The PDK used here is IHP SG13G2 with a modified .lib file: the timing, capacitance and power values were changed, while the .lef, .gds and wire RC files are unchanged. All results below are for the modified .lib, and differ from what the original PDK gives.

## config.mk

```make
export PLATFORM = ihp-sg13g2
export DESIGN_NAME = ff_input_conditioner
export DESIGN_NICKNAME = d
export VERILOG_FILES = /design/src/rtl/ff_lab_pkg.sv /design/src/rtl/debounce_bit.sv /design/src/rtl/ff_input_conditioner.sv
export SDC_FILE = /design/constraint.sdc
export NUM_CORES = 1
export LEC_CHECK = 0
export BUFFER_PORTS_ARGS = -buffer_cell sg13g2_buf_2
export CORE_MARGIN = 22
export CORE_UTILIZATION = 55
export CTS_CLUSTER_DIAMETER = 120
export CTS_CLUSTER_SIZE = 8
export DETAILED_ROUTE_END_ITERATION = 10
export LIB_FILES = /design/modified/sg13g2_stdcell_typ_1p20V_25C.lib
export MAX_ROUTING_LAYER = Metal4
export PLACE_DENSITY = 0.84
export SYNTH_ARGS = -nofsm -noshare
export SYNTH_HDL_FRONTEND = slang
export SYNTH_SLANG_ARGS = --single-unit
```

## constraint.sdc

```tcl
create_clock -name clk -period 2.15 [get_ports clk]
set_input_delay 0.645 -clock clk [delete_from_list [all_inputs] [get_ports clk]]
set_output_delay 0.645 -clock clk [all_outputs]
set_load 0.02 [all_outputs]
```

## src/rtl/ff_lab_pkg.sv

```systemverilog
// Shared constants and width helper for the lab flip-flop blocks.
//   TICK_DIV_BOARD : clk cycles per tick at the board clock (2^23)
//   DB_TICKS_DEF   : default number of ticks a new input level must persist
//   clog2_w()      : counter width for a value range 0..n-1, never below 1 bit
package ff_lab_pkg;

    localparam int unsigned TICK_DIV_BOARD = 8388608;
    localparam int unsigned DB_TICKS_DEF   = 3;

    // A range of a single value still needs one bit of storage.
    function automatic int unsigned clog2_w(input int unsigned n);
        return (n < 2) ? 1 : $clog2(n);
    endfunction

endpackage

```

## src/rtl/debounce_bit.sv

```systemverilog
// One conditioned input bit: 2-flop synchroniser, tick-qualified stability
// counter, debounced level and rising-edge pulse.
//   clk      : system clock
//   rst      : synchronous active-high reset
//   tick     : shared one-cycle sampling enable
//   raw_in   : asynchronous switch/button level
//   din      : debounced level (registered)
//   din_rise : one-cycle pulse when din goes 0->1 (registered)
module debounce_bit
    import ff_lab_pkg::*;
#(
    parameter int unsigned DB_TICKS = DB_TICKS_DEF
) (
    input  logic clk,
    input  logic rst,
    input  logic tick,
    input  logic raw_in,
    output logic din,
    output logic din_rise
);

    localparam int unsigned CW = clog2_w(DB_TICKS + 1);

    logic          r_sync1;
    logic          r_sync2;
    logic [CW-1:0] r_cnt;
    logic          r_din;
    logic          r_din_rise;
    logic          w_differ;
    logic          w_accept;

    assign w_differ = (r_sync2 != r_din);
    // Last required tick of an uninterrupted run of disagreement.
    assign w_accept = w_differ && tick && (r_cnt == CW'(DB_TICKS - 1));

    // Synchroniser.
    always_ff @(posedge clk) begin
        if (rst) begin
            r_sync1 <= 1'b0;
            r_sync2 <= 1'b0;
        end else begin
            r_sync1 <= raw_in;
            r_sync2 <= r_sync1;
        end
    end

    // Stability counter: any agreement discards progress, ticks advance it.
    always_ff @(posedge clk) begin
        if (rst) begin
            r_cnt <= '0;
        end else if (!w_differ || w_accept) begin
            r_cnt <= '0;
        end else if (tick) begin
            r_cnt <= r_cnt + CW'(1);
        end
    end

    // Debounced level and its rising-edge pulse.
    always_ff @(posedge clk) begin
        if (rst) begin
            r_din      <= 1'b0;
            r_din_rise <= 1'b0;
        end else begin
            r_din_rise <= w_accept && r_sync2;
            if (w_accept) begin
                r_din <= r_sync2;
            end
        end
    end

    assign din      = r_din;
    assign din_rise = r_din_rise;

endmodule

```

## src/rtl/ff_input_conditioner.sv

```systemverilog
// Front-end for the lab flip-flop blocks: periodic tick enable plus
// synchronised, debounced data inputs.
//   clk      : system clock
//   rst      : synchronous active-high reset
//   raw_in   : N_IN asynchronous switch/button levels
//   tick     : one-cycle enable, period TICK_DIV cycles
//   din      : N_IN debounced levels
//   din_rise : N_IN one-cycle 0->1 pulses
module ff_input_conditioner
    import ff_lab_pkg::*;
#(
    parameter int unsigned TICK_DIV = TICK_DIV_BOARD,
    parameter int unsigned N_IN     = 2,
    parameter int unsigned DB_TICKS = DB_TICKS_DEF
) (
    input  logic            clk,
    input  logic            rst,
    input  logic [N_IN-1:0] raw_in,
    output logic            tick,
    output logic [N_IN-1:0] din,
    output logic [N_IN-1:0] din_rise
);

    localparam int unsigned PW = clog2_w(TICK_DIV);

    logic [PW-1:0] r_pres;
    logic          r_tick;
    logic          w_wrap;

    assign w_wrap = (r_pres == PW'(TICK_DIV - 1));

    // Prescaler; tick is registered so it lands in the cycle after the wrap.
    always_ff @(posedge clk) begin
        if (rst) begin
            r_pres <= '0;
            r_tick <= 1'b0;
        end else begin
            r_pres <= w_wrap ? '0 : r_pres + PW'(1);
            r_tick <= w_wrap;
        end
    end

    assign tick = r_tick;

    for (genvar g = 0; g < int'(N_IN); g++) begin : g_bit
        debounce_bit #(
            .DB_TICKS (DB_TICKS)
        ) u_debounce_bit (
            .clk      (clk),
            .rst      (rst),
            .tick     (r_tick),
            .raw_in   (raw_in[g]),
            .din      (din[g]),
            .din_rise (din_rise[g])
        );
    end

endmodule

```

## ihp-sg13g2_excerpts/config.mk

```make
# Excerpt of ihp-sg13g2/config.mk
# A value set with ?= is a default, which the design's own settings replace.
export DONT_USE_CELLS += \
sg13g2_lgcp_1 \
sg13g2_sighold \
sg13g2_slgcp_1 \
sg13g2_dfrbp_2
export IO_PLACER_V ?= Metal2
export IO_PLACER_H ?= Metal3
export MIN_ROUTING_LAYER    ?= Metal2
export MAX_ROUTING_LAYER    ?= Metal5
```

## ihp-sg13g2_excerpts/tech.lef

```lef
# Excerpt of ihp-sg13g2/lef/sg13g2_tech.lef
LAYER Metal2
  TYPE ROUTING ;
  DIRECTION VERTICAL ;
  PITCH 0.48 ;
  WIDTH 0.20 ;
END Metal2
LAYER Metal3
  TYPE ROUTING ;
  DIRECTION HORIZONTAL ;
  PITCH 0.42 ;
  WIDTH 0.20 ;
END Metal3
LAYER Metal4
  TYPE ROUTING ;
  DIRECTION VERTICAL ;
  PITCH 0.48 ;
  WIDTH 0.20 ;
END Metal4
LAYER Metal5
  TYPE ROUTING ;
  DIRECTION HORIZONTAL ;
  PITCH 0.42 ;
  WIDTH 0.20 ;
END Metal5
# Excerpt of ihp-sg13g2/lef/sg13g2_stdcell.lef
SITE CoreSite
  CLASS CORE ;
  SIZE 0.48 BY 3.78 ;
END CoreSite
```

## ihp-sg13g2_excerpts/setRC.tcl

```tcl
# Excerpt of ihp-sg13g2/setRC.tcl
# kohm/um and pF/um, for estimates until the routed wires are extracted.
set_layer_rc -layer Metal2 -resistance 2.53519E-03 -capacitance 1.69121E-04
set_layer_rc -layer Metal3 -resistance 1.54329E-03 -capacitance 1.82832E-04
set_layer_rc -layer Metal4 -resistance 6.31424E-04 -capacitance 1.66454E-04
set_layer_rc -layer Metal5 -resistance 6.84051E-04 -capacitance 8.57431E-05
set_wire_rc -signal -resistance 2.07259E-03 -capacitance 1.73072E-04
set_wire_rc -clock -resistance 2.48603E-03 -capacitance 1.44812E-04
```

## ihp-sg13g2_excerpts/modified/cells.lib

```liberty
/* modified .lib (not the original values) */
/* Excerpt of the modified library that the flow read. It holds, for a selection of cell families,
   the type with the most total area after synthesis of run 1. It also covers part of the worst
   setup path after synthesis of run 1. Delay tables are given for some arcs of that path, cut to
   the rows and columns near its slews and loads. The other tables are samples, cut to their first
   index points. Everything else is left out. */
/* /design/modified/sg13g2_stdcell_typ_1p20V_25C.lib (modified) */
library (sg13g2_stdcell_typ_1p20V_25C) {
  delay_model : table_lookup;
  capacitive_load_unit (1,pf);
  leakage_power_unit : "1pW";
  time_unit : "1ns";
  voltage_unit : "1V";
  input_threshold_pct_fall : 50;
  input_threshold_pct_rise : 50;
  nom_voltage : 1.2;
  output_threshold_pct_fall : 50;
  output_threshold_pct_rise : 50;
  slew_lower_threshold_pct_fall : 20;
  slew_lower_threshold_pct_rise : 20;
  slew_upper_threshold_pct_fall : 80;
  slew_upper_threshold_pct_rise : 80;
  power_lut_template (POWER_7x7ds1) {
    variable_1 : input_transition_time;
    variable_2 : total_output_net_capacitance;
  }
  lu_table_template (TIMING_DELAY_7x7ds1) {
    variable_1 : input_net_transition;
    variable_2 : total_output_net_capacitance;
  }
  power_lut_template (passive_POWER_7x1ds1) {
    variable_1 : input_transition_time;
  }
  cell (sg13g2_a21oi_1) {
    area : 9.072;
    cell_leakage_power : 277.034;
    pin (Y) {
      direction : "output";
      function : "!((A1*A2)+B1)";
      max_capacitance : 0.3;
      timing () {
        related_pin : "A1";
        timing_sense : negative_unate;
        timing_type : combinational;
        cell_rise (TIMING_DELAY_7x7ds1) {
          index_1 ("0.0186, 0.0966, 0.174");
          index_2 ("0.001, 0.0234, 0.039");
          values ( \
            "0.0717726, 0.273416, 0.411166", \
            "0.111151, 0.323078, 0.461477", \
            "0.132707, 0.364832, 0.504992" \
          );
        }
      }
    }
    pin (A1) {
      direction : "input";
      capacitance : 0.00343587;
    }
    pin (A2) {
      direction : "input";
      capacitance : 0.00347642;
    }
    pin (B1) {
      direction : "input";
      capacitance : 0.00328125;
    }
  }
  cell (sg13g2_and4_1) {
    area : 14.5152;
    cell_leakage_power : 218.749;
    pin (X) {
      direction : "output";
      function : "(A*B*C*D)";
      max_capacitance : 0.3;
      timing () {
        related_pin : "A";
        timing_sense : positive_unate;
        timing_type : combinational;
        cell_rise (TIMING_DELAY_7x7ds1) {
          index_1 ("0.0186, 0.0966");
          index_2 ("0.001, 0.0234");
          values ( \
            "0.126299, 0.218282", \
            "0.159685, 0.252428" \
          );
        }
      }
    }
    pin (A) {
      direction : "input";
      capacitance : 0.00279633;
    }
    pin (B) {
      direction : "input";
      capacitance : 0.00294503;
    }
    pin (C) {
      direction : "input";
      capacitance : 0.0029396;
    }
    pin (D) {
      direction : "input";
      capacitance : 0.002949;
    }
  }
  cell (sg13g2_buf_1) {
    area : 7.2576;
    cell_leakage_power : 138.999;
    pin (X) {
      direction : "output";
      function : "A";
      max_capacitance : 0.3;
    }
    pin (A) {
      direction : "input";
      capacitance : 0.00192388;
    }
  }
  cell (sg13g2_buf_2) {
    area : 9.072;
    pin (X) {
      direction : "output";
      function : "A";
      max_capacitance : 0.6;
      timing () {
        related_pin : "A";
        timing_sense : positive_unate;
        timing_type : combinational;
        cell_rise (TIMING_DELAY_7x7ds1) {
          index_1 ("0.174, 0.3294");
          index_2 ("0.001, 0.0468, 0.078");
          values ( \
            "0.143634, 0.232323, 0.28574", \
            "0.186406, 0.280255, 0.332801" \
          );
        }
      }
    }
    pin (A) {
      direction : "input";
      capacitance : 0.00222637;
    }
  }
  cell (sg13g2_dfrbpq_1) {
    area : 48.9888;
    cell_leakage_power : 592.199;
    pin (Q) {
      direction : "output";
      function : "IQ";
      max_capacitance : 0.3;
      timing () {
        related_pin : "CLK";
        timing_sense : non_unate;
        timing_type : rising_edge;
        cell_rise (TIMING_DELAY_7x7ds1) {
          index_1 ("0.0186, 0.0966");
          index_2 ("0.001, 0.0234, 0.039");
          values ( \
            "0.190701, 0.270298, 0.323144", \
            "0.236537, 0.316836, 0.369823" \
          );
        }
      }
    }
    pin (CLK) {
      direction : "input";
      capacitance : 0.00290816;
      internal_power () {
        rise_power (passive_POWER_7x1ds1) {
          index_1 ("0.0186, 0.0966, 0.174");
          values ( \
            "0.0144713, 0.0139653, 0.0139998" \
          );
        }
      }
    }
    pin (D) {
      direction : "input";
      capacitance : 0.0014906;
    }
    pin (RESET_B) {
      direction : "input";
      capacitance : 0.00534099;
    }
    ff (IQ,IQN) {
      clear : "RESET_B'";
      clocked_on : "CLK";
      next_state : "D";
    }
  }
  cell (sg13g2_inv_1) {
    area : 5.4432;
    cell_leakage_power : 134.197;
    pin (Y) {
      direction : "output";
      function : "!(A)";
      max_capacitance : 0.3;
      timing () {
        related_pin : "A";
        timing_sense : negative_unate;
        timing_type : combinational;
        cell_rise (TIMING_DELAY_7x7ds1) {
          index_1 ("0.0186, 0.0966");
          index_2 ("0.001, 0.0234");
          values ( \
            "0.0207703, 0.0857459", \
            "0.0402317, 0.128653" \
          );
        }
      }
    }
    pin (A) {
      direction : "input";
      capacitance : 0.00344094;
    }
  }
  cell (sg13g2_mux2_1) {
    area : 18.144;
    cell_leakage_power : 522.239;
    pin (X) {
      direction : "output";
      function : "(!S*A0)+(S*A1)";
      max_capacitance : 0.3;
      timing () {
        related_pin : "A0";
        timing_sense : positive_unate;
        timing_type : combinational;
        cell_rise (TIMING_DELAY_7x7ds1) {
          index_1 ("0.0186, 0.0966, 0.174");
          index_2 ("0.001, 0.0234");
          values ( \
            "0.134529, 0.254782", \
            "0.195002, 0.315822", \
            "0.236154, 0.358494" \
          );
        }
      }
    }
    pin (A0) {
      direction : "input";
      capacitance : 0.00289177;
    }
    pin (A1) {
      direction : "input";
      capacitance : 0.00299999;
    }
    pin (S) {
      direction : "input";
      capacitance : 0.00525232;
    }
  }
  cell (sg13g2_nand2_1) {
    area : 7.2576;
    cell_leakage_power : 123.493;
    pin (Y) {
      direction : "output";
      function : "!(A*B)";
      max_capacitance : 0.3;
    }
    pin (A) {
      direction : "input";
      capacitance : 0.00251076;
    }
    pin (B) {
      direction : "input";
      capacitance : 0.00259096;
    }
  }
  cell (sg13g2_nand4_1) {
    area : 10.8864;
    pin (Y) {
      direction : "output";
      function : "!(A*B*C*D)";
      max_capacitance : 0.3;
      timing () {
        related_pin : "B";
        timing_sense : negative_unate;
        timing_type : combinational;
        cell_fall (TIMING_DELAY_7x7ds1) {
          index_1 ("0.0186, 0.0966");
          index_2 ("0.001, 0.0234");
          values ( \
            "0.112533, 0.393733", \
            "0.153425, 0.444336" \
          );
        }
      }
    }
    pin (A) {
      direction : "input";
      capacitance : 0.0024978;
    }
    pin (B) {
      direction : "input";
      capacitance : 0.002619;
    }
    pin (C) {
      direction : "input";
      capacitance : 0.00263529;
    }
    pin (D) {
      direction : "input";
      capacitance : 0.00260943;
    }
  }
  cell (sg13g2_nor2_1) {
    area : 7.2576;
    cell_leakage_power : 146.775;
    pin (Y) {
      direction : "output";
      function : "!(A+B)";
      max_capacitance : 0.3;
      timing () {
        related_pin : "A";
        timing_sense : negative_unate;
        timing_type : combinational;
        cell_fall (TIMING_DELAY_7x7ds1) {
          index_1 ("0.0186, 0.0966, 0.174");
          index_2 ("0.001, 0.0234");
          values ( \
            "0.0233867, 0.0712933", \
            "0.0478361, 0.11462", \
            "0.061857, 0.14754" \
          );
        }
      }
      internal_power () {
        related_pin : "B";
        rise_power (POWER_7x7ds1) {
          index_1 ("0.0186, 0.0966");
          index_2 ("0.001, 0.0234");
          values ( \
            "0.00203968, 0.00242118", \
            "0.00196351, 0.00218989" \
          );
        }
      }
    }
    pin (A) {
      direction : "input";
      capacitance : 0.00255417;
    }
    pin (B) {
      direction : "input";
      capacitance : 0.00245201;
    }
  }
  cell (sg13g2_o21ai_1) {
    area : 9.072;
    cell_leakage_power : 312.801;
    pin (Y) {
      direction : "output";
      function : "!((A1+A2)*B1)";
      max_capacitance : 0.3;
      timing () {
        related_pin : "A1";
        timing_sense : negative_unate;
        timing_type : combinational;
        cell_rise (TIMING_DELAY_7x7ds1) {
          index_1 ("0.0186, 0.0966");
          index_2 ("0.001, 0.0234");
          values ( \
            "0.098257, 0.328732", \
            "0.140162, 0.376367" \
          );
        }
      }
    }
    pin (A1) {
      direction : "input";
      capacitance : 0.00411329;
    }
    pin (A2) {
      direction : "input";
      capacitance : 0.00407553;
    }
    pin (B1) {
      direction : "input";
      capacitance : 0.00391575;
    }
  }
  cell (sg13g2_or3_1) {
    area : 12.7008;
    cell_leakage_power : 302.369;
    pin (X) {
      direction : "output";
      function : "(A+B+C)";
      max_capacitance : 0.3;
    }
    pin (A) {
      direction : "input";
      capacitance : 0.00254235;
    }
    pin (B) {
      direction : "input";
      capacitance : 0.00247708;
    }
    pin (C) {
      direction : "input";
      capacitance : 0.00235502;
    }
  }
  cell (sg13g2_or4_1) {
    area : 14.5152;
    pin (X) {
      direction : "output";
      function : "(A+B+C+D)";
      max_capacitance : 0.3;
      timing () {
        related_pin : "A";
        timing_sense : positive_unate;
        timing_type : combinational;
        cell_fall (TIMING_DELAY_7x7ds1) {
          index_1 ("0.0186, 0.0966");
          index_2 ("0.001, 0.0234");
          values ( \
            "0.244086, 0.358013", \
            "0.278388, 0.392287" \
          );
        }
      }
    }
    pin (A) {
      direction : "input";
      capacitance : 0.00253609;
    }
    pin (B) {
      direction : "input";
      capacitance : 0.00244721;
    }
    pin (C) {
      direction : "input";
      capacitance : 0.0024151;
    }
    pin (D) {
      direction : "input";
      capacitance : 0.00233464;
    }
  }
  cell (sg13g2_tiehi) {
    area : 7.2576;
    cell_leakage_power : 68.518;
    pin (L_HI) {
      direction : "output";
      function : "1";
    }
  }
  cell (sg13g2_xnor2_1) {
    area : 14.5152;
    cell_leakage_power : 438.226;
    pin (Y) {
      direction : "output";
      function : "!(A^B)";
      max_capacitance : 0.3;
      timing () {
        related_pin : "A";
        timing_sense : non_unate;
        timing_type : combinational;
        cell_rise (TIMING_DELAY_7x7ds1) {
          index_1 ("0.0186, 0.0966, 0.174");
          index_2 ("0.001, 0.0234, 0.039");
          values ( \
            "0.0609236, 0.208785, 0.309509", \
            "0.0917703, 0.244813, 0.345944", \
            "0.110933, 0.275931, 0.377936" \
          );
        }
      }
      internal_power () {
        related_pin : "B";
        rise_power (POWER_7x7ds1) {
          index_1 ("0.0186, 0.0966");
          index_2 ("0.001, 0.0234, 0.039");
          values ( \
            "0.00763647, 0.00760474, 0.00743148", \
            "0.00731277, 0.00746412, 0.00742734" \
          );
        }
      }
    }
    pin (A) {
      direction : "input";
      capacitance : 0.00511583;
    }
    pin (B) {
      direction : "input";
      capacitance : 0.00463036;
    }
  }
}
```

# results with the modified .lib
After elaboration in Yosys (flattened, before gate mapping)
Cells that the tools add are included.
{"block": "op_classes", "n_eq_ne": 5, "addsub": 3, "reduce_logical": 13}
{"operator": "adder 23 x 1 -> 23 bit, second input constant", "n": 1}
{"operator": "== test 23 bit, second input constant", "n": 1}
{"operator": "logical AND 1 bit", "n": 6}
{"operator": "OR reduction 2 bit", "n": 3}
{"operator": "adder 2 x 1 -> 2 bit, second input constant", "n": 2}
{"operator": "== test 2 bit, second input constant", "n": 2}
{"operator": "zero test 1 bit", "n": 2}
{"operator": "logical OR 1 bit", "n": 2}
{"operator": "!= test 1 bit", "n": 2}
{"block": "word_totals", "elab_cells": 33, "register_bits": 36, "in_bits": 4}

Logic depth before layout (Yosys ltp)
Gate-level depths: netlist of run 1.
{"block": "depth", "word_depth": 5, "mapped_depth": 7, "mapped_depth_nobuf": 4}

Modules after synthesis
A second synthesis of run 1 with hierarchy kept.
{"block": "unflattened", "cells_unflattened": 170, "area_unflattened_um2": 3137.1}
{"module": "ff_input_conditioner", "n_inst": 1, "seq_area_each_um2": 1175.7, "area_per_inst_um2": 2197.2, "cells_per_inst": 124}
{"module": "debounce_bit", "n_inst": 2, "seq_area_each_um2": 293.9, "area_per_inst_um2": 469.9, "cells_per_inst": 23}

Least setup slack after synthesis of run 1
No wires, ideal clock.
{"block": "synth_timing", "kind": "flip-flop to flip-flop", "startpoint": "reg r_pres[1]", "endpoint": "reg r_pres[11]", "t_required_ns": 2.003, "path_stages_with_launch": 8, "setup_slack_ns": 0.575, "synth_period_minus_slack_ns": 1.575, "arrival_ns": 1.428, "path_cell_list": "dfrbpq_1 > nand4_1 > buf_4 > or4_1 > buf_4 > o21ai_1 > buf_2 > nor2_1"}
{"block": "synth_via", "elab_chain_cells": 2}
{"item": "from (decl)", "line": "ff_input_conditioner.sv:26", "rtl": "logic [PW-1:0] r_pres;"}
{"item": "from (signal assigned)", "line": "ff_input_conditioner.sv:38", "rtl": "r_pres <= w_wrap ? '0 : r_pres + PW'(1);"}
{"item": "branches (longest 2 deep; another with adder 23 x 1 -> 23 bit)"}
Several ways; the timed one is not identified.
A chain may end at the register's enable or synchronous reset.

Worst setup path after layout of run 1
{"block": "layout_timing", "startpoint": "reg r_pres[1]", "endpoint": "reg r_pres[15]"}
The elaborated chain is that of the path after synthesis.

Use of the excerpt's cells after synthesis of run 1
{"cell": "dfrbpq_1", "n": 36, "area_um2": 1763.6}
{"cell": "nor2_1", "n": 20, "area_um2": 145.2}
{"cell": "xnor2_1", "n": 10, "area_um2": 145.2}
{"cell": "a21oi_1", "n": 10, "area_um2": 90.7}
{"cell": "nand2_1", "n": 12, "area_um2": 87.1}
{"cell": "or3_1", "n": 6, "area_um2": 76.2}
{"cell": "o21ai_1", "n": 8, "area_um2": 72.6}
{"cell": "nand4_1", "n": 6, "area_um2": 65.3}
{"cell": "mux2_1", "n": 3, "area_um2": 54.4}
{"cell": "inv_1", "n": 9, "area_um2": 49.0}
{"cell": "and4_1", "n": 3, "area_um2": 43.5}
{"cell": "buf_1", "n": 6, "area_um2": 43.5}
{"cell": "or4_1", "n": 2, "area_um2": 29.0}
{"cell": "buf_2", "n": 2, "area_um2": 18.1}
{"cell": "tiehi", "n": 1, "area_um2": 7.3}
{"cell": "types not in the excerpt (10)", "n": 39, "area_um2": 411.9}
{"cell": "total", "n": 173, "area_um2": 3102.6}

Slew, load and delay along the worst setup path after synthesis of run 1
No wires, ideal clock.
{"block": "synth_launch", "kind": "flip-flop to flip-flop", "launch_clk_at_ns": 0.0000}
{"cell": "dfrbpq_1", "arc": "CLK -> Q", "edge_in_out": "rise -> rise", "input_transition_ns": 0.0000, "fanout": 5, "load_cap_pF": 0.0157, "cell_delay_ns": 0.2320, "out_arrival_ns": 0.2320}
{"cell": "nand4_1", "arc": "B -> Y", "edge_in_out": "rise -> fall", "input_transition_ns": 0.0900, "fanout": 1, "load_cap_pF": 0.0030, "cell_delay_ns": 0.1760, "out_arrival_ns": 0.4081}
{"cell": "buf_4", "arc": "A -> X", "edge_in_out": "fall -> fall", "input_transition_ns": 0.1317, "fanout": 8, "load_cap_pF": 0.0204, "cell_delay_ns": 0.1524, "out_arrival_ns": 0.5605}
{"cell": "or4_1", "arc": "A -> X", "edge_in_out": "fall -> fall", "input_transition_ns": 0.0421, "fanout": 1, "load_cap_pF": 0.0030, "cell_delay_ns": 0.2647, "out_arrival_ns": 0.8251}
{"cell": "buf_4", "arc": "A -> X", "edge_in_out": "fall -> fall", "input_transition_ns": 0.0560, "fanout": 9, "load_cap_pF": 0.0233, "cell_delay_ns": 0.1170, "out_arrival_ns": 0.9422}
{"cell": "o21ai_1", "arc": "A1 -> Y", "edge_in_out": "fall -> rise", "input_transition_ns": 0.0412, "fanout": 5, "load_cap_pF": 0.0124, "cell_delay_ns": 0.2284, "out_arrival_ns": 1.1705}
{"cell": "buf_2", "arc": "A -> X", "edge_in_out": "rise -> rise", "input_transition_ns": 0.2471, "fanout": 10, "load_cap_pF": 0.0253, "cell_delay_ns": 0.2121, "out_arrival_ns": 1.3826}
{"cell": "nor2_1", "arc": "A -> Y", "edge_in_out": "rise -> fall", "input_transition_ns": 0.0839, "fanout": 1, "load_cap_pF": 0.0015, "cell_delay_ns": 0.0453, "out_arrival_ns": 1.4279}
{"block": "synth_capture", "arrival_ns": 1.4279, "t_required_ns": 2.0033, "setup_slack_ns": 0.5755}

# results with the modified .lib
==> flow_results.xml, run 1 <==
<?xml version="1.0" encoding="UTF-8"?>
<metrics>
  <group name="power">
    <metric name="power.density" unit="nW/µm²">458</metric>
    <metric name="worst_ir_drop_vdd" unit="mV">6.28</metric>
    <metric name="p_leak" unit="nW">158</metric>
    <metric name="fin_total_pwr" unit="mW">1.64</metric>
  </group>
  <group name="drt">
    <metric name="remaining_drc_errors" unit="">0</metric>
    <metric name="drt_iter0_drc" unit="">56</metric>
    <metric name="vias_per_std_cell" unit="">5.25</metric>
    <metric name="wirelength" unit="mm">3.78</metric>
    <metric name="routed_wire_length_per_instance" unit="µm">16.7</metric>
    <metric name="ant_nets" unit="">0</metric>
    <metric name="vias" unit="">1192</metric>
    <metric name="drt_pass1_iterations" unit="">4</metric>
  </group>
  <group name="timing">
    <metric name="period_share" unit="">0.783</metric>
    <metric name="timing.final.crit_period" unit="ps">1680</metric>
    <metric name="finalSetupViolations" unit="">0</metric>
    <metric name="layout_skew" unit="ps">4.61</metric>
    <metric name="holdWs" unit="ps">302</metric>
    <metric name="unrepaired_setup_endpoints_after_global_routing" unit="">no</metric>
    <metric name="fmax" unit="MHz">594</metric>
    <metric name="timing.setup.tns" unit="ps">0</metric>
    <metric name="pins_over_their_fanout_limit" unit="">0</metric>
    <metric name="setup_slack" unit="ps">467</metric>
    <metric name="slew_violations" unit="">0</metric>
    <metric name="timing_hold_violations_final" unit="">0</metric>
    <metric name="tightest_slew" unit="ps">424</metric>
    <metric name="max_slew_headroom" unit="">0.831</metric>
  </group>
  <group name="worst_setup_path">
    <metric name="timing.critical_path.from_type" unit="">register</metric>
    <metric name="arrival_time_worst_endpoint" unit="ps">1780</metric>
    <metric name="required" unit="ps">2250</metric>
    <metric name="critical_path_class" unit="">reg2reg</metric>
    <metric name="critPathCaptureType" unit="">register</metric>
    <metric name="critPathMaxFanout" unit="">7</metric>
  </group>
  <group name="synth">
    <metric name="synth.area.mux_share" unit="">0.0175</metric>
    <metric name="synthMostInstantiatedCell" unit="">sg13g2_dfrbpq_1</metric>
    <metric name="ys_dominant_reg_cell" unit="">sg13g2_dfrbpq_1</metric>
    <metric name="synth.distinct_cells" unit="">25</metric>
    <metric name="yosys_register_bits" unit="">36</metric>
    <metric name="synth.yosys.warnings" unit="">1</metric>
    <metric name="yosys.area.top_type" unit="">sg13g2_dfrbpq_1</metric>
    <metric name="post_synth_xor_area_fraction" unit="">0.0655</metric>
    <metric name="postSynthCellCount" unit="">173</metric>
    <metric name="synthesized_area_divided_by_synthesized_cell_count" unit="µm²">17.9</metric>
    <metric name="synth_compound_gate_area_share" unit="">0.0608</metric>
    <metric name="synth-simple-area-share" unit="">0.240</metric>
    <metric name="synth_seq_area_share" unit="">0.568</metric>
    <metric name="syn_area" unit="µm²">3100</metric>
    <metric name="synth.top_cells.by_count" unit="">sg13g2_dfrbpq_1, sg13g2_nor2_1, sg13g2_nand2_1</metric>
    <metric name="synth_comb_area_leader" unit="">simple AND/OR/NAND/NOR gates</metric>
    <metric name="synth_top_cells_by_area" unit="">sg13g2_dfrbpq_1, sg13g2_nor2_1, sg13g2_xnor2_1</metric>
    <metric name="synth_top_area_share" unit="">0.568</metric>
  </group>
  <group name="final_layout">
    <metric name="num_antenna_cells" unit="">0</metric>
    <metric name="layout.filler_cells" unit="">270</metric>
    <metric name="post_route_cells_drive_above_1_share" unit="">0.0925</metric>
    <metric name="multiInputGateArea" unit="µm²">1190</metric>
    <metric name="seqCellArea" unit="µm²">1760</metric>
    <metric name="fin_cells" unit="">227</metric>
    <metric name="areaGrowthSynthToFinish" unit="%">15.6</metric>
    <metric name="design.final.nets" unit="">229</metric>
  </group>
  <group name="global_route">
    <metric name="gr-usage-all-layers" unit="">0.0585</metric>
    <metric name="grt_pass1_vias" unit="">1261</metric>
    <metric name="grt_start_max_net_pins" unit="">9</metric>
    <metric name="globalRouteOverflowTotal" unit="">0</metric>
    <metric name="antenna_found_initial" unit="">0</metric>
    <metric name="wire_length_of_the_first_global_routing_pass" unit="mm">6.62</metric>
  </group>
  <group name="clocking">
    <metric name="cts.htree.levels" unit="">3</metric>
    <metric name="tritoncts.num_buffers" unit="">9</metric>
    <metric name="worst_setup_hold_path_clk_slew" unit="ps">50</metric>
    <metric name="clkLatencyLatePin" unit="ps">260</metric>
    <metric name="clk_root_buffer_cell" unit="">sg13g2_buf_4</metric>
    <metric name="cts_hold_buffers" unit="">0</metric>
    <metric name="max-clock-path-buffers" unit="">2</metric>
    <metric name="cts_num_sinks" unit="">36</metric>
    <metric name="cts_resized" unit="">0</metric>
    <metric name="post-cts-setup-buffer-count" unit="">0</metric>
    <metric name="cts_tree" unit="">done</metric>
  </group>
  <group name="floorplanning">
    <metric name="core_area" unit="µm²">5380</metric>
    <metric name="die-height" unit="µm">119</metric>
    <metric name="io-pin-count" unit="">9</metric>
    <metric name="well_tap_cell_count" unit="">0</metric>
    <metric name="starting_density" unit="">0.577</metric>
    <metric name="die_area" unit="µm²">14200</metric>
    <metric name="floorplan.rows" unit="">19</metric>
    <metric name="die_w" unit="µm">119</metric>
  </group>
  <group name="hold_path">
    <metric name="hold_class" unit="">reg2reg</metric>
  </group>
  <group name="flow_run">
    <metric name="cap_violations" unit="">0</metric>
  </group>
  <group name="place">
    <metric name="post-dp-hpwl" unit="mm">2.84</metric>
    <metric name="globalplace.congestion" unit="">0.567</metric>
    <metric name="preCtsSetupSlack" unit="ps">492</metric>
    <metric name="port-buffer-count" unit="">8</metric>
    <metric name="place_inst" unit="">214</metric>
  </group>
  <group name="status">
    <metric name="status" unit="">complete, no violations</metric>
  </group>
</metrics>
## per-stage QoR
step | util | area (µm²)
2_1_floorplan | - | 3360
3_3_place_gp | 0.632 | 3400
3_5_place_dp | 0.632 | 3400
4_1_cts | 0.667 | 3590
5_1_grt | 0.667 | 3590
6_report | 0.667 | 3590
## critical path, cell delays in order (launching register included)
cell and delay [ps]:
sg13g2_dfrbpq_1 280, sg13g2_nand4_1 230, sg13g2_or4_1 440, sg13g2_buf_1 220, sg13g2_or3_1 220, sg13g2_a21oi_1 130
## worst paths after layout
check / cells after the start / slack, ps / startpoint / to
max: 5 / 470 / r_pres[1] / r_pres[15]
min: 1 / 300 / g_bit[1].u_debounce_bit.r_sync1 / g_bit[1].u_debounce_bit.r_sync2
max reg2reg: 5 / 470 / r_pres[1] / r_pres[15]
min reg2reg: 1 / 300 / g_bit[1].u_debounce_bit.r_sync1 / g_bit[1].u_debounce_bit.r_sync2
## metal layers
metal   GRT usage  wire length (µm)  up-vias
Metal1          -                 -      683
Metal2      0.110              2150      491
Metal3     0.0640              1560       18
Metal4          0                69        0
Metal5          -                 0        -
## where the power goes
part | internal [mW] | switching, mW | total [mW]
Sequential | 1.19 | 0.00393 | 1.20
Clock | 0.270 | 0.152 | 0.422
Combinational | 0.00846 | 0.0164 | 0.0249
## sequential cells by signal, indices dropped and copies added (netlist names)
| signal | count |
|---|---|
| r_pres | 23 |
| g_bit.u_debounce_bit.din_rise | 2 |
| tick | 1 |
| g_bit.u_debounce_bit.din | 2 |
| g_bit.u_debounce_bit.r_cnt | 4 |
| g_bit.u_debounce_bit.r_sync1 | 2 |
| g_bit.u_debounce_bit.r_sync2 | 2 |
## cells by family (layout without fill, tap and decap cells)
| family | count (synthesis) | in the layout |
|---|---|---|
| simple gates | 80 | 80 |
| mux | 3 | 3 |
| xor+xnor | 14 | 14 |
| other cells | 1 | 36 |
| flops | 36 | 36 |
| compound gates | 20 | 20 |
| buf+inv | 19 | 38 |
## area by class of cell
| class | instances | share of cell area |
|---|---|---|
| timing repair buffer | 16 | 0.0364 |
| sequential | 36 | 0.492 |
| multi-input combinational | 117 | 0.332 |
| tie | 36 | 0.0729 |
| inverter | 9 | 0.0137 |
| clock buffer | 13 | 0.0526 |
## placed cells by master, fill, tap and decap left out
master / n
sg13g2_nand4_1: 6
sg13g2_mux2_1: 3
sg13g2_nand2_1: 12
sg13g2_nor2b_1: 5
sg13g2_or3_1: 6
sg13g2_buf_1: 8
sg13g2_buf_2: 8
sg13g2_nand2b_1: 4
sg13g2_nor3_1: 6
sg13g2_nand3b_1: 3
sg13g2_xnor2_1: 10
sg13g2_nor2_1: 20
sg13g2_or4_1: 2
sg13g2_a21oi_1: 10
sg13g2_o21ai_1: 8
sg13g2_nor4_1: 4
sg13g2_buf_4: 13
sg13g2_dfrbpq_1: 36
sg13g2_xor2_1: 4
sg13g2_tiehi: 36
sg13g2_a21o_1: 2
sg13g2_nand3_1: 7
sg13g2_inv_1: 9
sg13g2_and4_1: 3
sg13g2_and2_1: 2
(Power assumes the default switching activity.)
==> run 2, diff against run 1 <==
clock period = 1.6 ns   (was 2.15 ns; I/O delays follow)
# results with the modified .lib
==> flow_results.xml, run 2 (synthesized netlist as in run 1, its figures left out) <==
<?xml version="1.0" encoding="UTF-8"?>
<metrics>
  <group name="clocking">
    <metric name="worst_setup_hold_path_clk_slew" unit="ps">50</metric>
    <metric name="max-clock-path-buffers" unit="">2</metric>
    <metric name="cts.htree.levels" unit="">3</metric>
    <metric name="cts_hold_buffers" unit="">0</metric>
    <metric name="clkLatencyLatePin" unit="ps">270</metric>
    <metric name="cts_num_sinks" unit="">36</metric>
    <metric name="tritoncts.num_buffers" unit="">9</metric>
    <metric name="cts_tree" unit="">done</metric>
    <metric name="clk_root_buffer_cell" unit="">sg13g2_buf_4</metric>
  </group>
  <group name="global_route">
    <metric name="antenna_found_initial" unit="">0</metric>
    <metric name="globalRouteOverflowTotal" unit="">0</metric>
    <metric name="grt_pass1_vias" unit="">1288</metric>
    <metric name="gr-usage-all-layers" unit="">0.0646</metric>
    <metric name="wire_length_of_the_first_global_routing_pass" unit="mm">7.23</metric>
    <metric name="grt_start_max_net_pins" unit="">9</metric>
  </group>
  <group name="final_layout">
    <metric name="reg_top3" unit="">r_pres (23), g_bit.u_debounce_bit.r_cnt (4)</metric>
    <metric name="top_register" unit="">r_pres</metric>
    <metric name="num_antenna_cells" unit="">0</metric>
    <metric name="layout.filler_cells" unit="">246</metric>
    <metric name="largest_register_ffs" unit="">23</metric>
    <metric name="post_route_cells_drive_above_1_share" unit="">0.157</metric>
    <metric name="layout_common_cells" unit="">sg13g2_dfrbpq_1, sg13g2_tiehi, sg13g2_buf_1, sg13g2_nor2_1, sg13g2_buf_4</metric>
    <metric name="multiInputGateArea" unit="µm²">1240</metric>
    <metric name="areaGrowthSynthToFinish" unit="%">22.8</metric>
    <metric name="fin_cells" unit="">242</metric>
    <metric name="seqCellArea" unit="µm²">1760</metric>
    <metric name="design.final.nets" unit="">244</metric>
    <metric name="design_area" unit="µm²">3810</metric>
    <metric name="postLayoutCoreUtil" unit="">0.709</metric>
  </group>
  <group name="timing">
    <metric name="period_share" unit="">1.00</metric>
    <metric name="timing_hold_violations_final" unit="">0</metric>
    <metric name="fmax" unit="MHz">625</metric>
    <metric name="timing.setup.tns" unit="ps">0</metric>
    <metric name="finalSetupViolations" unit="">0</metric>
    <metric name="tightest_slew" unit="ps">421</metric>
    <metric name="pins_over_their_fanout_limit" unit="">0</metric>
    <metric name="slew_violations" unit="">0</metric>
    <metric name="timing.final.crit_period" unit="ps">1600</metric>
    <metric name="max_slew_headroom" unit="">0.832</metric>
    <metric name="setup_slack" unit="ps">0.129</metric>
    <metric name="holdWs" unit="ps">300</metric>
    <metric name="layout_skew" unit="ps">5.02</metric>
    <metric name="unrepaired_setup_endpoints_after_global_routing" unit="">yes</metric>
  </group>
  <group name="drt">
    <metric name="remaining_drc_errors" unit="">0</metric>
    <metric name="vias" unit="">1267</metric>
    <metric name="vias_per_std_cell" unit="">5.24</metric>
    <metric name="wirelength" unit="mm">4.38</metric>
    <metric name="drt_pass1_iterations" unit="">4</metric>
    <metric name="drt_iter0_drc" unit="">85</metric>
    <metric name="ant_nets" unit="">0</metric>
    <metric name="routed_wire_length_per_instance" unit="µm">18.1</metric>
  </group>
  <group name="worst_setup_path">
    <metric name="sequence_of_cells_on_the_critical_path" unit="">nand4_1, or4_1, o21ai_1, buf_2, buf_1, nor2_1</metric>
    <metric name="reg2reg_depth" unit="">6</metric>
    <metric name="worst_path_largest_cell_delay" unit="ps">470</metric>
    <metric name="critPathMaxFanout" unit="">6</metric>
    <metric name="timing.critical_path.from_type" unit="">register</metric>
    <metric name="critical_path_class" unit="">reg2reg</metric>
    <metric name="ff2ff_setup_slack" unit="ps">0.1</metric>
    <metric name="arrival_time_worst_endpoint" unit="ps">1730</metric>
    <metric name="reg2reg_to" unit="">r_pres[13]</metric>
    <metric name="worst_r2r_startpoint" unit="">r_pres[3]</metric>
    <metric name="slowest_stage" unit="">sg13g2_or4_1</metric>
    <metric name="critPathCaptureType" unit="">register</metric>
    <metric name="required" unit="ps">1730</metric>
  </group>
  <group name="hold_path">
    <metric name="min_from" unit="">g_bit[0].u_debounce_bit.r_sync1</metric>
    <metric name="holdPathEnd" unit="">g_bit[0].u_debounce_bit.r_sync2</metric>
    <metric name="hold_class" unit="">reg2reg</metric>
    <metric name="whs_path_depth" unit="">1</metric>
  </group>
  <group name="power">
    <metric name="p_leak" unit="nW">150</metric>
    <metric name="fin_total_pwr" unit="mW">2.22</metric>
    <metric name="worst_ir_drop_vdd" unit="mV">4.13</metric>
    <metric name="power.density" unit="nW/µm²">582</metric>
  </group>
  <group name="place">
    <metric name="port-buffer-count" unit="">8</metric>
    <metric name="placed_cell_area" unit="µm²">3490</metric>
    <metric name="globalplace.congestion" unit="">0.567</metric>
    <metric name="preCtsSetupSlack" unit="ps">13.2</metric>
    <metric name="post-dp-hpwl" unit="mm">3.05</metric>
    <metric name="place_inst" unit="">227</metric>
  </group>
  <group name="floorplanning">
    <metric name="core_area" unit="µm²">5380</metric>
    <metric name="io-pin-count" unit="">9</metric>
    <metric name="well_tap_cell_count" unit="">0</metric>
    <metric name="die-height" unit="µm">119</metric>
    <metric name="starting_density" unit="">0.577</metric>
    <metric name="die_area" unit="µm²">14200</metric>
    <metric name="die_w" unit="µm">119</metric>
    <metric name="floorplan.rows" unit="">19</metric>
  </group>
  <group name="status">
    <metric name="status" unit="">complete, no violations</metric>
  </group>
  <group name="flow_run">
    <metric name="cap_violations" unit="">0</metric>
  </group>
</metrics>
## run 2: cell types whose count changed in the layout (fill, tap and decap cells not counted), sizes merged
cell and change:
buf +15
## run 2: final cells by class
type                    instances  area share
flip-flops and latches         36       0.463
multi-input cells             117       0.325
repair buffers                 31      0.0810
tie cells                      36      0.0686
clock buffers                  13      0.0495
inverters                       9      0.0129
## run 2: what timing repair did
| action | CTS | global route |
|---|---|---|
| endpoints found under the setup margin | 3 | 19 |
| pin swaps | 1 | 18 |
| setup buffers | 0 | 2 |
| gates resized for setup | 0 | 21 |
| hold endpoints to repair | 0 | 0 |
## run 2: worst max-delay path: cells and delay by family (launching register included)
family | cells | cell delay (ps)
compound gates | 1 | 190
simple gates | 3 | 760
flops | 1 | 230
buf+inv | 2 | 280
## run 2: worst max path at each step
stage / start / to / slack [ps] / cells past startpoint
after CTS: r_pres[7] / r_pres[19] / 6 / 5
after global placement: r_pres[3] / r_pres[19] / 50 / 5
final: r_pres[3] / r_pres[13] / 0.1 / 6
after floorplan: r_pres[1] / r_pres[11] / 30 / 7
after detailed placement: r_pres[2] / r_pres[19] / 10 / 5
after global routing: r_pres[0] / r_pres[13] / -110 / 6
## run 2: power breakdown
group          switching [mW]  internal [mW]
Sequential            0.00243           1.60
Clock                   0.203          0.362
Combinational          0.0285         0.0190
## run 2: per-layer routing
metal | vias up | track usage | routed length [µm] | share of wire
Metal1 | 717 | - | - | -
Metal2 | 530 | 0.131 | 2650 | 0.61
Metal3 | 20 | 0.0635 | 1630 | 0.37
Metal4 | 0 | 0 | 93 | 0.021
Metal5 | - | - | 0 | 0
